==> src/rtl/dmem_access_pkg.sv <==
// dmem_access_pkg: shared encodings for the data-memory access unit.
//   - SZ_BYTE / SZ_HALF / SZ_WORD : access size codes carried on 'size'
//   - state_e                     : access FSM state encoding
//   - is_misaligned()             : alignment rule shared by anything that
//                                   needs to know whether an access may issue
package dmem_access_pkg;

    localparam logic [1:0] SZ_BYTE = 2'b00;
    localparam logic [1:0] SZ_HALF = 2'b01;
    localparam logic [1:0] SZ_WORD = 2'b10;

    typedef enum logic [1:0] {
        ST_IDLE   = 2'd0,
        ST_ACCESS = 2'd1,
        ST_RESP   = 2'd2
    } state_e;

    // Size code 2'b11 has no meaning and is trapped like a misaligned access.
    function automatic logic is_misaligned(input logic [1:0] size,
                                           input logic [1:0] addr_lo);
        logic mis;
        case (size)
            SZ_BYTE: mis = 1'b0;
            SZ_HALF: mis = addr_lo[0];
            SZ_WORD: mis = (addr_lo != 2'b00);
            default: mis = 1'b1;
        endcase
        return mis;
    endfunction

endpackage

==> src/rtl/dmem_access_lane_extract.sv <==
// lane_extract: picks the addressed byte/halfword lane out of a 32-bit
// little-endian memory word and zero- or sign-extends it to 32 bits.
// Purely combinational so any load path can reuse it.
//   mem_rdata  in  32  word read from memory
//   addr_lo    in  2   byte offset within the word
//   size       in  2   SZ_BYTE / SZ_HALF / SZ_WORD
//   sext       in  1   1 = sign-extend, 0 = zero-extend
//   load_data  out 32  extended load value
module lane_extract
    import dmem_access_pkg::*;
(
    input  logic [31:0] mem_rdata,
    input  logic [1:0]  addr_lo,
    input  logic [1:0]  size,
    input  logic        sext,
    output logic [31:0] load_data
);

    logic [7:0]  byte_v;
    logic [15:0] half_v;

    always_comb begin
        byte_v = 8'(mem_rdata >> {addr_lo, 3'b000});
        half_v = addr_lo[1] ? mem_rdata[31:16] : mem_rdata[15:0];
        case (size)
            SZ_BYTE: load_data = {{24{sext & byte_v[7]}}, byte_v};
            SZ_HALF: load_data = {{16{sext & half_v[15]}}, half_v};
            default: load_data = mem_rdata;
        endcase
    end

endmodule

==> src/rtl/dmem_access.sv <==
// dmem_access: multi-cycle data-memory access unit between the load/store
// stage and data memory. Narrows stores to byte lanes with byte enables,
// widens loads with zero/sign extension, traps misaligned accesses, and
// waits on mem_ack for any number of memory wait states.
//   clk, rst_n                     clock, async active-low reset
//   req, we, size, sext, addr,
//   wdata                          access request from the datapath
//   busy, done, misalign, rdata    status and load result to the datapath
//   mem_req, mem_we, mem_addr,
//   mem_be, mem_wdata              request to data memory (held until ack)
//   mem_rdata, mem_ack             response from data memory
//
// state  | meaning
// IDLE   | waiting for req; request fields latched when req is seen
// ACCESS | mem_req held with stable address/enables/data until mem_ack
// RESP   | done pulse; a trapped access spends one extra cycle here first
module dmem_access
    import dmem_access_pkg::*;
(
    input  logic        clk,
    input  logic        rst_n,
    input  logic        req,
    input  logic        we,
    input  logic [1:0]  size,
    input  logic        sext,
    input  logic [31:0] addr,
    input  logic [31:0] wdata,
    output logic        busy,
    output logic        done,
    output logic        misalign,
    output logic [31:0] rdata,
    output logic        mem_req,
    output logic        mem_we,
    output logic [31:0] mem_addr,
    output logic [3:0]  mem_be,
    output logic [31:0] mem_wdata,
    input  logic [31:0] mem_rdata,
    input  logic        mem_ack
);

    state_e      state_q, state_d;
    logic [1:0]  size_q, size_d;
    logic        sext_q, sext_d;
    logic [1:0]  addr_lo_q, addr_lo_d;
    logic        busy_q, busy_d;
    logic        done_q, done_d;
    logic        misalign_q, misalign_d;
    logic [31:0] rdata_q, rdata_d;
    logic        mem_req_q, mem_req_d;
    logic        mem_we_q, mem_we_d;
    logic [31:0] mem_addr_q, mem_addr_d;
    logic [3:0]  mem_be_q, mem_be_d;
    logic [31:0] mem_wdata_q, mem_wdata_d;

    logic [3:0]  be_v;
    logic [31:0] wdata_v;
    logic [31:0] load_data;

    lane_extract u_lane_extract (
        .mem_rdata (mem_rdata),
        .addr_lo   (addr_lo_q),
        .size      (size_q),
        .sext      (sext_q),
        .load_data (load_data)
    );

    always_comb begin
        case (size)
            SZ_BYTE: begin
                be_v    = 4'b0001 << addr[1:0];
                wdata_v = {4{wdata[7:0]}};
            end
            SZ_HALF: begin
                be_v    = 4'b0011 << {addr[1], 1'b0};
                wdata_v = {2{wdata[15:0]}};
            end
            default: begin
                be_v    = 4'b1111;
                wdata_v = wdata;
            end
        endcase
    end

    always_comb begin
        state_d     = state_q;
        size_d      = size_q;
        sext_d      = sext_q;
        addr_lo_d   = addr_lo_q;
        done_d      = 1'b0;
        misalign_d  = 1'b0;
        rdata_d     = rdata_q;
        mem_req_d   = mem_req_q;
        mem_we_d    = mem_we_q;
        mem_addr_d  = mem_addr_q;
        mem_be_d    = mem_be_q;
        mem_wdata_d = mem_wdata_q;

        case (state_q)
            ST_IDLE: begin
                if (req) begin
                    size_d    = size;
                    sext_d    = sext;
                    addr_lo_d = addr[1:0];
                    if (is_misaligned(size, addr[1:0])) begin
                        state_d = ST_RESP;
                    end else begin
                        state_d     = ST_ACCESS;
                        mem_req_d   = 1'b1;
                        mem_we_d    = we;
                        mem_addr_d  = {addr[31:2], 2'b00};
                        mem_be_d    = be_v;
                        mem_wdata_d = wdata_v;
                    end
                end
            end
            ST_ACCESS: begin
                if (mem_ack) begin
                    mem_req_d = 1'b0;
                    done_d    = 1'b1;
                    state_d   = ST_RESP;
                    if (!mem_we_q) begin
                        rdata_d = load_data;
                    end
                end
            end
            ST_RESP: begin
                // A normal completion enters RESP with done already high.
                // done low here means a trapped access whose pulse is due now.
                if (!done_q) begin
                    done_d     = 1'b1;
                    misalign_d = 1'b1;
                end else begin
                    state_d = ST_IDLE;
                end
            end
            default: state_d = ST_IDLE;
        endcase

        busy_d = (state_d != ST_IDLE);
    end

    always_ff @(posedge clk or negedge rst_n) begin
        if (!rst_n) begin
            state_q     <= ST_IDLE;
            size_q      <= SZ_BYTE;
            sext_q      <= 1'b0;
            addr_lo_q   <= 2'b00;
            busy_q      <= 1'b0;
            done_q      <= 1'b0;
            misalign_q  <= 1'b0;
            rdata_q     <= 32'h0;
            mem_req_q   <= 1'b0;
            mem_we_q    <= 1'b0;
            mem_addr_q  <= 32'h0;
            mem_be_q    <= 4'h0;
            mem_wdata_q <= 32'h0;
        end else begin
            state_q     <= state_d;
            size_q      <= size_d;
            sext_q      <= sext_d;
            addr_lo_q   <= addr_lo_d;
            busy_q      <= busy_d;
            done_q      <= done_d;
            misalign_q  <= misalign_d;
            rdata_q     <= rdata_d;
            mem_req_q   <= mem_req_d;
            mem_we_q    <= mem_we_d;
            mem_addr_q  <= mem_addr_d;
            mem_be_q    <= mem_be_d;
            mem_wdata_q <= mem_wdata_d;
        end
    end

    assign busy      = busy_q;
    assign done      = done_q;
    assign misalign  = misalign_q;
    assign rdata     = rdata_q;
    assign mem_req   = mem_req_q;
    assign mem_we    = mem_we_q;
    assign mem_addr  = mem_addr_q;
    assign mem_be    = mem_be_q;
    assign mem_wdata = mem_wdata_q;

endmodule
==> config.mk <==
export PLATFORM = asap7
export DESIGN_NAME = dmem_access
export DESIGN_NICKNAME = d
export VERILOG_FILES = /design/src/rtl/dmem_access_pkg.sv /design/src/rtl/dmem_access_lane_extract.sv /design/src/rtl/dmem_access.sv
export SDC_FILE = /design/constraint.sdc
export NUM_CORES = 1
export LEC_CHECK = 0
export BUFFER_PORTS_ARGS = -buffer_cell BUFx2_ASAP7_75t_R
export CORE_UTILIZATION = 38
export CORNER = TC
export DETAILED_ROUTE_END_ITERATION = 16
export GPL_TIMING_DRIVEN = 0
export SYNTH_ARGS = -nofsm -noshare
export SYNTH_HDL_FRONTEND = slang
export SYNTH_SLANG_ARGS = --single-unit
==> constraint.sdc <==
# times in ps, capacitances in fF
create_clock -name clk -period 630 [get_ports clk]
set_clock_uncertainty 5 [all_clocks]
set_input_delay 0 -clock clk [delete_from_list [all_inputs] [get_ports clk]]
set_output_delay 0 -clock clk [all_outputs]
set_load 2 [all_outputs]
Yosys cells after proc, flatten, opt, wreduce, memory -nomap -nowiden
Index checks and enable logic that the tools add are counted.
- register bits after elaboration: 110
- input port bits: 104
- output and inout bits: 105
- logic and storage cells: 58
- eq/ne operators: 8
- shift-type cells: 3
- muxes and demuxes: 20
- bitwise gates (word level): 4
- reductions and logical operators: 10
- operators by type and width (kind ; count):
    32-bit one-hot mux with 2 select lines ; 2
    32-bit by 5-bit right shift with 8-bit output ; 1
    16-bit 2-to-1 mux ; 1
    1-bit 2-to-1 mux ; 8
    2-bit 2-to-1 mux ; 4
    4-bit one-hot mux with 2 select lines ; 1
    2-bit by 1-bit equality test with 1-bit output, second input constant ; 3
    2-bit logical NOT ; 3
    2-bit != test, second input constant ; 3
    2-bit one-hot mux with 3 select lines ; 1
    3-bit AND reduction ; 2
    2-bit nonzero test ; 3
    2-bit equality test, second input constant ; 2
    1-bit one-hot mux with 2 select lines ; 2
    4-bit AND reduction ; 1
    1-bit by 2-bit << shifter with 4-bit output, first input constant ; 1
    2-bit by 2-bit << shifter with 4-bit output, first input constant ; 1
    1-bit one-hot mux with 3 select lines ; 1
    1-bit AND ; 2
    1-bit inverter ; 2
    2-bit AND reduction ; 1

Depth between registers and ports, before layout
Gate-level depths: netlist (run 1).
- depth after elaboration: 8
- gate-level depth with buffers: 7
- mapped depth without buffers: 4

Modules after synthesis
From an unflattened synthesis (run 1), not the netlist that was laid out.
- cells, all modules: 630
- area, all modules: 85.789 sq um
- by module, submodules not included (module ; instances ; cells an instance ; area each (sq um) ; seq. area each (sq um)):
    dmem_access ; 1 ; 548 ; 76.210 ; 41.699
    lane_extract ; 1 ; 82 ; 9.579 ; 0.000

Worst setup path before layout (run 1)
Ideal clock, no wire load.
- path kind: register -> register
- start point: register state_q[0]
- end point: register mem_wdata_q[23] (netlist: mem_wdata[23])
- library setup time: 23.5 ps
- data arrival time: 232.4 ps
- required time: 601.5 ps
- path slack: 369.0 ps
- stages on the path, launching flop included: 7
- buffers on the path: 2
- period minus slack after synthesis: 261.0 ps
- path through: DFFASRHQNx1 NAND3x2 NOR3x1 BUFx6f BUFx6f OA211x2 AOI21x1
- longest elaborated chain between the ends: 2
- ends and longest elaborated chain (element ; line ; source):
    start, declared ; dmem_access.sv:41 ; state_e state_q, state_d;
    start signal, assigned ; dmem_access.sv:158 ; state_q <= state_d;
    2-bit logical NOT ; dmem_access.sv:98 ; case (state_q)
    3-bit AND reduction (no source line) ; n/a ;
    end signal, assigned ; dmem_access.sv:170 ; mem_wdata_q <= mem_wdata_d;
    end, declared ; dmem_access.sv:53 ; logic [31:0] mem_wdata_q, mem_wdata_d;
No other way between the ends.
A chain may end at the register's enable or synchronous reset.

Worst setup path in the final report (run 1)
Ends and elaborated chain as after synthesis.

==> flow_summary.rst, run 1 <==
.. list-table::
   :header-rows: 1

   * - Metric
     - Value
   * - Rel. slew slack
     - between 70% and 80%
   * - Final setup TNS
     - 0 ps
   * - Data required time of the critical path
     - between 600 and 700 ps
   * - Number of standard-cell rows in the floorplan
     - 57
   * - Tot GR Track Use
     - 10.3%
   * - Total of buffers placed on input and output ports
     - about 200
   * - Number of instances in the synthesized netlist
     - between 600 and 700
   * - Reg2Reg Launch Point
     - state_q[0]$_DFF_PN0_
   * - Die H
     - around 18 um
   * - GRT overflow
     - 0
   * - Wire length per cell
     - 1.89 um
   * - Overall die width
     - between 15 and 20 um
   * - P_int
     - slightly above 0.0007 W
   * - Sequential Power Share
     - between 30% and 40%
   * - Most used flip-flop cell after synthesis
     - DFFASRHQNx1_ASAP7_75t_R
   * - Placeable core region
     - about 240 um2
   * - Per-cell via count in the routed design
     - ~6.2
   * - Clock-pin slew reported for the worst setup and hold paths after clock tree synthesis
     - 35 ps
   * - Slew @ Worst Pin
     - ~90 ps
   * - Root buffer cell
     - BUFx4_ASAP7_75t_R
   * - Ranking of synthesized cells by area
     - DFFASRHQNx1_ASAP7_75t_R (45%), AO21x1_ASAP7_75t_R (7.5%), AND2x2_ASAP7_75t_R (5.9%)
   * - Number of cells traversed by the worst hold path
     - 4
   * - Max frequency
     - 3140 MHz
   * - Cell types with the highest counts after synthesis
     - INVx1_ASAP7_75t_R (119), DFFASRHQNx1_ASAP7_75t_R (110), AO21x1_ASAP7_75t_R (79)
   * - Dominant cell by count in the synthesized netlist
     - INVx1_ASAP7_75t_R
   * - Placed Cells incl. Taps
     - 1096
   * - Syn. warnings
     - 1
   * - Library cell with the largest summed area after synthesis
     - DFFASRHQNx1_ASAP7_75t_R
   * - Number of clock buffers inserted by TritonCTS
     - 9
   * - Top fanout value on the critical path
     - 10
   * - Worst setup slack for register-to-register paths
     - between 300 and 400 ps
   * - Length in cells of the worst reg-to-reg path
     - 8
   * - Power after layout
     - roughly 0.0012 W
   * - Area Growth Syn to Fin
     - 55.3%
   * - Share of cells above drive strength 1
     - 57.8%
   * - Final Non-Filler Cells
     - between 1k and 1.5k
   * - Area enclosed by the die boundary
     - between 300 and 400 um2
   * - Synth top area share
     - a little under half
   * - Number of distinct library cells after synthesis
     - 35
   * - Number of post-CTS setup repair buffers
     - 0
   * - Total detailed-routing wirelength
     - approximately 2700 um
   * - Via count of the first global-routing pass
     - between 8k and 9k
   * - TritonRoute pass-1 iters
     - 4
   * - Total standard cell area after synthesis
     - 92.2 um2
   * - Number of maximum-capacitance constraint violations
     - 0
   * - Layout net count
     - roughly 1.4k
   * - Final-report max-slew violation count
     - 0
   * - Antenna Cells
     - 0
   * - Placed wire-length estimate
     - 1890 um
   * - Hold Path Sink
     - rdata[29]$_DFFE_PN0P_
   * - Final min period
     - 319 ps
   * - Largest voltage drop on the vdd net
     - about 2.6 mV
   * - Final ANT Viol Nets
     - 0
   * - Critical Path Source Type
     - flip-flop
   * - Clock network power share
     - 10.3%
   * - Largest buffer count on any clock path
     - 2
   * - First-pass GRT wire length
     - between 4000 and 5000 um
   * - Clock latency at the later pin of the worst-skew pair
     - roughly 70 ps
   * - Reg-to-reg critical path endpoint
     - mem_wdata[23]$_DFFE_PN0P_
   * - Final Wtd Congestion
     - 0.584
   * - Type of destination of the critical path
     - flip-flop
   * - Pwr Density
     - just over 8000 nW/um2
   * - Critical path class
     - reg2reg
   * - Clock Sink Count
     - between 100 and 150
   * - Hold Path Class
     - in2reg
   * - Part of the power in combinational logic
     - roughly 54%
   * - Initial core utilization
     - 38.5%
   * - Register bit count reported by yosys
     - 110
   * - Residual DRC count
     - 0
   * - Maximum number of pins on one net before global-route repair
     - between 40 and 50
   * - Number of placed I/O pins
     - roughly 210
   * - Share of the yosys chip area belonging to registers
     - 45.2%
   * - Vias
     - roughly 9k
   * - Number of levels the H-tree was split into
     - 3
   * - Post-route fraction of the period consumed by the critical path
     - about half
   * - Setup repair after global routing missed its margin
     - no
   * - Net switching share of the total power
     - between 30% and 40%
   * - Number of endpoints failing setup at the final stage
     - 0
   * - Hold violation total from the final report
     - 0
   * - Leakage power summed over all cells
     - about 110 nW
   * - Hold Startpoint
     - mem_rdata[29]
   * - DRC violation total after the first TritonRoute iteration
     - about 160
   * - Switching power of the nets
     - 0.000446 W
   * - Run status
     - complete, no violations
   * - Data arrival time of the critical path
     - 368 ps
   * - Post-synth ARST share
     - 100%
   * - Mean Syn Cell Area
     - 0.139 um2
   * - Clock tree from TritonCTS
     - built
[cell usage in the layout (no fill, tap or decap), types with 7 or more instances in the layout]
cell type	synthesis	final
AOI22x1_ASAP7_75t_R	9	9
OR2x2_ASAP7_75t_R	26	26
BUFx3_ASAP7_75t_R	9	10
DFFASRHQNx1_ASAP7_75t_R	110	110
AO31x2_ASAP7_75t_R	8	8
BUFx6f_ASAP7_75t_R	9	9
AOI221x1_ASAP7_75t_R	7	7
OR3x1_ASAP7_75t_R	11	11
OA22x2_ASAP7_75t_R	8	8
AOI21x1_ASAP7_75t_R	17	17
AND3x1_ASAP7_75t_R	7	7
AND2x2_ASAP7_75t_R	62	62
NAND2x1_ASAP7_75t_R	44	44
OA21x2_ASAP7_75t_R	21	21
BUFx4_ASAP7_75t_R	0	9
BUFx2_ASAP7_75t_R	28	566
INVx1_ASAP7_75t_R	119	119
OA211x2_ASAP7_75t_R	32	32
AO221x1_ASAP7_75t_R	25	25
AO32x1_ASAP7_75t_R	11	11
TIEHIx1_ASAP7_75t_R	1	110
AO21x1_ASAP7_75t_R	79	79
[power by group through the flow]
stage / logic [W] / clock network [W] / registers [W]
4_1_cts: 0.000604 / 0.000121 / 0.000411
3_3_place_gp: 0.000550 / 0 / 0.000418
6_report: 0.000628 / 0.000119 / 0.000411
5_1_grt: 0.000657 / 0.000127 / 0.000417
3_5_place_dp: 0.000553 / 0 / 0.000419
2_1_floorplan: 0.000379 / 0 / 0.000412
[per-layer routing]
| layer | global-route usage [%] | routed length (um) |
|---|---|---|
| M3 | 21.3 | 1360 |
| M6 | 0 | 0 |
| M7 | 0 | 0 |
| M2 | 23.2 | 986 |
| M4 | 2.35 | 249 |
| M5 | 3.57 | 141 |
[logic make-up (layout without fill, tap and decap cells)]
kind of cell,count (synthesis),in the layout,share of synthesized area (%)
XOR/XNOR,1,1,0.174
other,2,112,0.0948
buffers and inverters,171,729,10.9
AO/OA/AOI/OAI,221,221,28.2
flip-flops,110,110,45.2
AND/OR/NAND/NOR,159,159,15.4
[state kept, by name, indices dropped and copies added (netlist names)]
| signal | cells |
|---|---|
| mem_addr | 30 |
| state_q | 2 |
| busy | 1 |
| done | 1 |
| sext_q | 1 |
| rdata | 32 |
| mem_wdata | 32 |
| addr_lo_q | 2 |
| misalign | 1 |
| size_q | 2 |
| mem_we | 1 |
| mem_be | 4 |
| mem_req | 1 |
[through the flow]
| stage | hold WS [ps] | utilization, % | cell area (um2) | setup WS [ps] |
|---|---|---|---|---|
| after floorplan | -26.2 | - | 97.1 | 369 |
| after global placement | 28.3 | 48.2 | 115 | 344 |
| after detailed placement | 0.677 | 48.6 | 116 | 345 |
| after CTS | -41.7 | 56.5 | 135 | 316 |
| after global routing | -0.784 | 59.8 | 143 | 302 |
| final | 0.870 | 59.8 | 143 | 311 |
[timing repair]
action                                 4_1_cts  5_1_grt
setup endpoints to repair                    0        0
endpoints found under the hold margin      219       47
gates resized for setup                      0        0
hold buffers                               224      110
[worst max-delay path: stages (launching register included)]
cell,delay [ps]
DFFASRHQNx1_ASAP7_75t_R,88
NAND3x2_ASAP7_75t_R,38
NOR3x1_ASAP7_75t_R,28
BUFx6f_ASAP7_75t_R,27
BUFx6f_ASAP7_75t_R,24
OA211x2_ASAP7_75t_R,36
BUFx2_ASAP7_75t_R,21
AOI21x1_ASAP7_75t_R,11
BUFx2_ASAP7_75t_R,19
[layout make-up]
cell class              instances  area [um2]
clock buffers                  10        1.09
plain buffers                  49        4.64
tie cells                     112        4.90
multi-input cells             381        40.4
well taps                     114        3.32
flip-flops and latches        110        41.7
fillers                      1369        96.1
clock inverters                 6        1.36
repair buffers                542        40.4
inverters                     122        5.39
[worst max-delay path by stage]
| stage | start | to | slack, ps | depth (start not counted) |
|---|---|---|---|---|
| detailed placement | addr_lo_q[1]$_DFFE_PN0P_ | rdata[17]$_DFFE_PN0P_ | 345 | 6 |
| global placement | addr_lo_q[1]$_DFFE_PN0P_ | rdata[17]$_DFFE_PN0P_ | 344 | 6 |
| CTS | state_q[0]$_DFF_PN0_ | mem_wdata[23]$_DFFE_PN0P_ | 316 | 8 |
| global route | state_q[1]$_DFF_PN0_ | rdata[14]$_DFFE_PN0P_ | 302 | 9 |
| floorplan | state_q[0]$_DFF_PN0_ | mem_wdata[23]$_DFFE_PN0P_ | 369 | 6 |
| finish | state_q[0]$_DFF_PN0_ | mem_wdata[23]$_DFFE_PN0P_ | 311 | 8 |
Note: power is estimated with default switching activity, not from simulation.
==> run 2: changes to the inputs <==
clock period = 300 ps   (was 630 ps; I/O delays follow)
==> run 2 against run 1 <==
  * Sequential power is 110% higher
  * Maximum frequency up 8.7%
  * First-iteration DRC count decreased by 6.7%
  * Cell count down 1.9%
  * Clock power is 110% higher
  * Combinational power is 100% higher
  * Core utilization is 0.83 points lower
  * Largest cell class unchanged
  * Largest power group unchanged
==> flow_summary.rst, run 2 (synthesis gave the netlist of run 1 again) <==
.. list-table::
   :header-rows: 1

   * - Metric
     - Value
   * - Run status
     - complete, no violations (unchanged)
   * - Max frequency
     - 3410 MHz (was 3140 MHz)
   * - Part of the power in combinational logic
     - 53.1% (was 54.2%)
   * - Clock latency at the later pin of the worst-skew pair
     - 70 ps (about the same)
   * - Clock Sink Count
     - 110 (unchanged)
   * - First-pass GRT wire length
     - 4010 um (was 4020 um)
   * - Slew @ Worst Pin
     - 90.6 ps (was 92.5 ps)
   * - Area Growth Syn to Fin
     - 53.1% (was 55.3%)
   * - Clock network power share
     - 10.6% (was 10.3%)
   * - Via count of the first global-routing pass
     - 8026 (was 8111)
   * - Placed wire-length estimate
     - 1890 um (unchanged)
   * - Setup ws final
     - 6.62 ps (was 311 ps)
   * - Maximum number of pins on one net before global-route repair
     - 46 (unchanged)
   * - Hold Path Class
     - in2reg (unchanged)
   * - Area enclosed by the die boundary
     - 309 um2 (unchanged)
   * - Commonest cells after routing, fill and taps aside
     - BUFx2_ASAP7_75t_R (535), INVx1_ASAP7_75t_R (119), DFFASRHQNx1_ASAP7_75t_R (110), TIEHIx1_ASAP7_75t_R (110), AO21x1_ASAP7_75t_R (79) (was BUFx2_ASAP7_75t_R (566), INVx1_ASAP7_75t_R (119), DFFASRHQNx1_ASAP7_75t_R (110), TIEHIx1_ASAP7_75t_R (110), AO21x1_ASAP7_75t_R (79))
   * - Data required time of the critical path
     - 348 ps (was 679 ps)
   * - Wire length on M4
     - 269 um (was 249 um)
   * - Net switching share of the total power
     - 38.8% (was 38.5%)
   * - Final setup TNS
     - 0 ps (unchanged)
   * - Critical path class
     - reg2reg (unchanged)
   * - Wire length per cell
     - 1.92 um (was 1.89 um)
   * - Largest buffer count on any clock path
     - 2 (unchanged)
   * - Final ANT Viol Nets
     - 0 (unchanged)
   * - GRT overflow
     - 0 (unchanged)
   * - Critical Path Source Type
     - flip-flop (unchanged)
   * - Total detailed-routing wirelength
     - 2720 um (was 2740 um)
   * - Layout net count
     - 1403 (was 1431)
   * - DRC violation total after the first TritonRoute iteration
     - 153 (was 164)
   * - Post-route fraction of the period consumed by the critical path
     - 97.8% (was 50.6%)
   * - Worst setup slack for register-to-register paths
     - 7 ps (was 311 ps)
   * - Residual DRC count
     - 0 (unchanged)
   * - Root buffer cell
     - BUFx4_ASAP7_75t_R (unchanged)
   * - Sequential Power Share
     - 36.4% (was 35.5%)
   * - Die H
     - 17.6 um (unchanged)
   * - Share of cells above drive strength 1
     - 56.9% (was 57.8%)
   * - Overall die width
     - 17.6 um (unchanged)
   * - Data arrival time of the critical path
     - 342 ps (was 368 ps)
   * - Tot GR Track Use
     - 10.3% (about the same)
   * - Commonest non-fill, non-tap cell in the layout
     - BUFx2_ASAP7_75t_R (unchanged)
   * - M3 routed WL
     - 1350 um (was 1360 um)
   * - Post-Place Setup Slack
     - 14.7 ps (was 345 ps)
   * - Number of levels the H-tree was split into
     - 3 (unchanged)
   * - Routed M2 length
     - 968 um (was 986 um)
   * - Antenna Cells
     - 0 (unchanged)
   * - Number of clock buffers inserted by TritonCTS
     - 9 (unchanged)
   * - TritonRoute pass-1 iters
     - 5 (was 4)
   * - Switching power of the nets
     - 0.000920 W (was 0.000446 W)
   * - Number of standard-cell rows in the floorplan
     - 57 (unchanged)
   * - Vias
     - 8835 (was 8981)
   * - Final min period
     - 293 ps (was 319 ps)
   * - Type of destination of the critical path
     - flip-flop (unchanged)
   * - Clock-pin slew reported for the worst setup and hold paths after clock tree synthesis
     - 36 ps (was 35 ps)
   * - Number of placed I/O pins
     - 209 (unchanged)
   * - Per-cell via count in the routed design
     - 6.23 (was 6.21)
   * - Largest voltage drop on the vdd net
     - 5.25 mV (was 2.64 mV)
   * - Number of endpoints failing setup at the final stage
     - 0 (unchanged)
   * - Leakage power summed over all cells
     - 109 nW (was 111 nW)
   * - P_int
     - 0.00145 W (was 0.000711 W)
   * - Rel. slew slack
     - 71.7% (was 71.1%)
   * - Placeable core region
     - 239 um2 (unchanged)
   * - Setup repair after global routing missed its margin
     - no (unchanged)
   * - Initial core utilization
     - 38.5% (unchanged)
   * - Clock tree from TritonCTS
     - built (unchanged)
   * - Total of buffers placed on input and output ports
     - 205 (unchanged)
   * - Pwr Density
     - 16800 nW/um2 (was 8080 nW/um2)
   * - Final-report max-slew violation count
     - 0 (unchanged)
   * - Top fanout value on the critical path
     - 10 (unchanged)
   * - Number of maximum-capacitance constraint violations
     - 0 (unchanged)
   * - Resize count post-CTS
     - 0 (unchanged)
   * - Hold violation total from the final report
     - 0 (unchanged)
   * - Fillers
     - 1359 (was 1369)
   * - Final Wtd Congestion
     - 0.584 (unchanged)
## run 2: cell types whose count changed in the layout (fill, tap and decap cells not counted)
cell / change
BUFx2_ASAP7_75t_R: -31
BUFx3_ASAP7_75t_R: +3
## run 2: critical path, stage by stage, from the launching register on
cell and delay [ps]:
DFFASRHQNx1_ASAP7_75t_R 92, INVx2_ASAP7_75t_R 38, AO21x1_ASAP7_75t_R 27, BUFx6f_ASAP7_75t_R 23, AO22x2_ASAP7_75t_R 36, BUFx6f_ASAP7_75t_R 28, OA211x2_ASAP7_75t_R 27
## run 2: power groups by stage
stage / combinational [W] / sequential (W) / clock (W)
after detailed placement: 0.00116 / 0.000879 / 0
after floorplan: 0.000796 / 0.000864 / 0
after global placement: 0.00116 / 0.000878 / 0
final: 0.00126 / 0.000862 / 0.000250
after global routing: 0.00132 / 0.000874 / 0.000265
after CTS: 0.00123 / 0.000863 / 0.000254
## run 2: path summary, 6_finish.rpt
path,to,start,cells past startpoint
max in group asynchronous,mem_addr[10]$_DFFE_PN0P_,rst_n,8
min reg2reg,mem_req$_DFFE_PN0P_,mem_req$_DFFE_PN0P_,1
max reg2reg,rdata[18]$_DFFE_PN0P_,addr_lo_q[1]$_DFFE_PN0P_,6
min in group asynchronous,mem_wdata[2]$_DFFE_PN0P_,rst_n,6
min,mem_wdata[23]$_DFFE_PN0P_,wdata[7],6
max,rdata[18]$_DFFE_PN0P_,addr_lo_q[1]$_DFFE_PN0P_,6
## run 2: cell type report
| type | instances | area (um2) | area share (%) |
|---|---|---|---|
| buffer | 49 | 4.64 | 3.28 |
| clock buffer | 10 | 1.09 | 0.774 |
| clock inverter | 6 | 1.36 | 0.960 |
| inverter | 122 | 5.39 | 3.82 |
| multi-input combinational | 381 | 40.4 | 28.6 |
| sequential | 110 | 41.7 | 29.5 |
| tap | 114 | 3.32 | 2.35 |
| tie | 112 | 4.90 | 3.47 |
| timing repair buffer | 514 | 38.4 | 27.2 |
## run 2: repair_timing
action                                  CTS  global route
setup buffers                             0             3
endpoints found under the hold margin   219            50
hold buffers                            223            80
endpoints found under the setup margin    0             1
## run 2: stage by stage
stage	cells	power, W	hold WS [ps]	util, %	cell area [um2]
finish	1418	0.00237	0.142	59.0	141
global route	1418	0.00246	-0.185	59.0	141
CTS	1335	0.00235	-35.7	56.5	135
detailed placement	1096	0.00204	0.677	48.6	116
global placement	1093	0.00203	28.3	48.2	115
floorplan	774	0.00166	-26.2	-	97.1
## run 2: routing by layer
layer / up-vias / global-route usage, % / share of wire [%]
M1: 3373 / - / -
M3: 650 / 21.5 / 50
M5: 0 / 3.35 / 4.9
M4: 168 / 2.34 / 9.9
M2: 4644 / 23.1 / 36
M7: - / 0 / 0
M6: 0 / 0 / 0
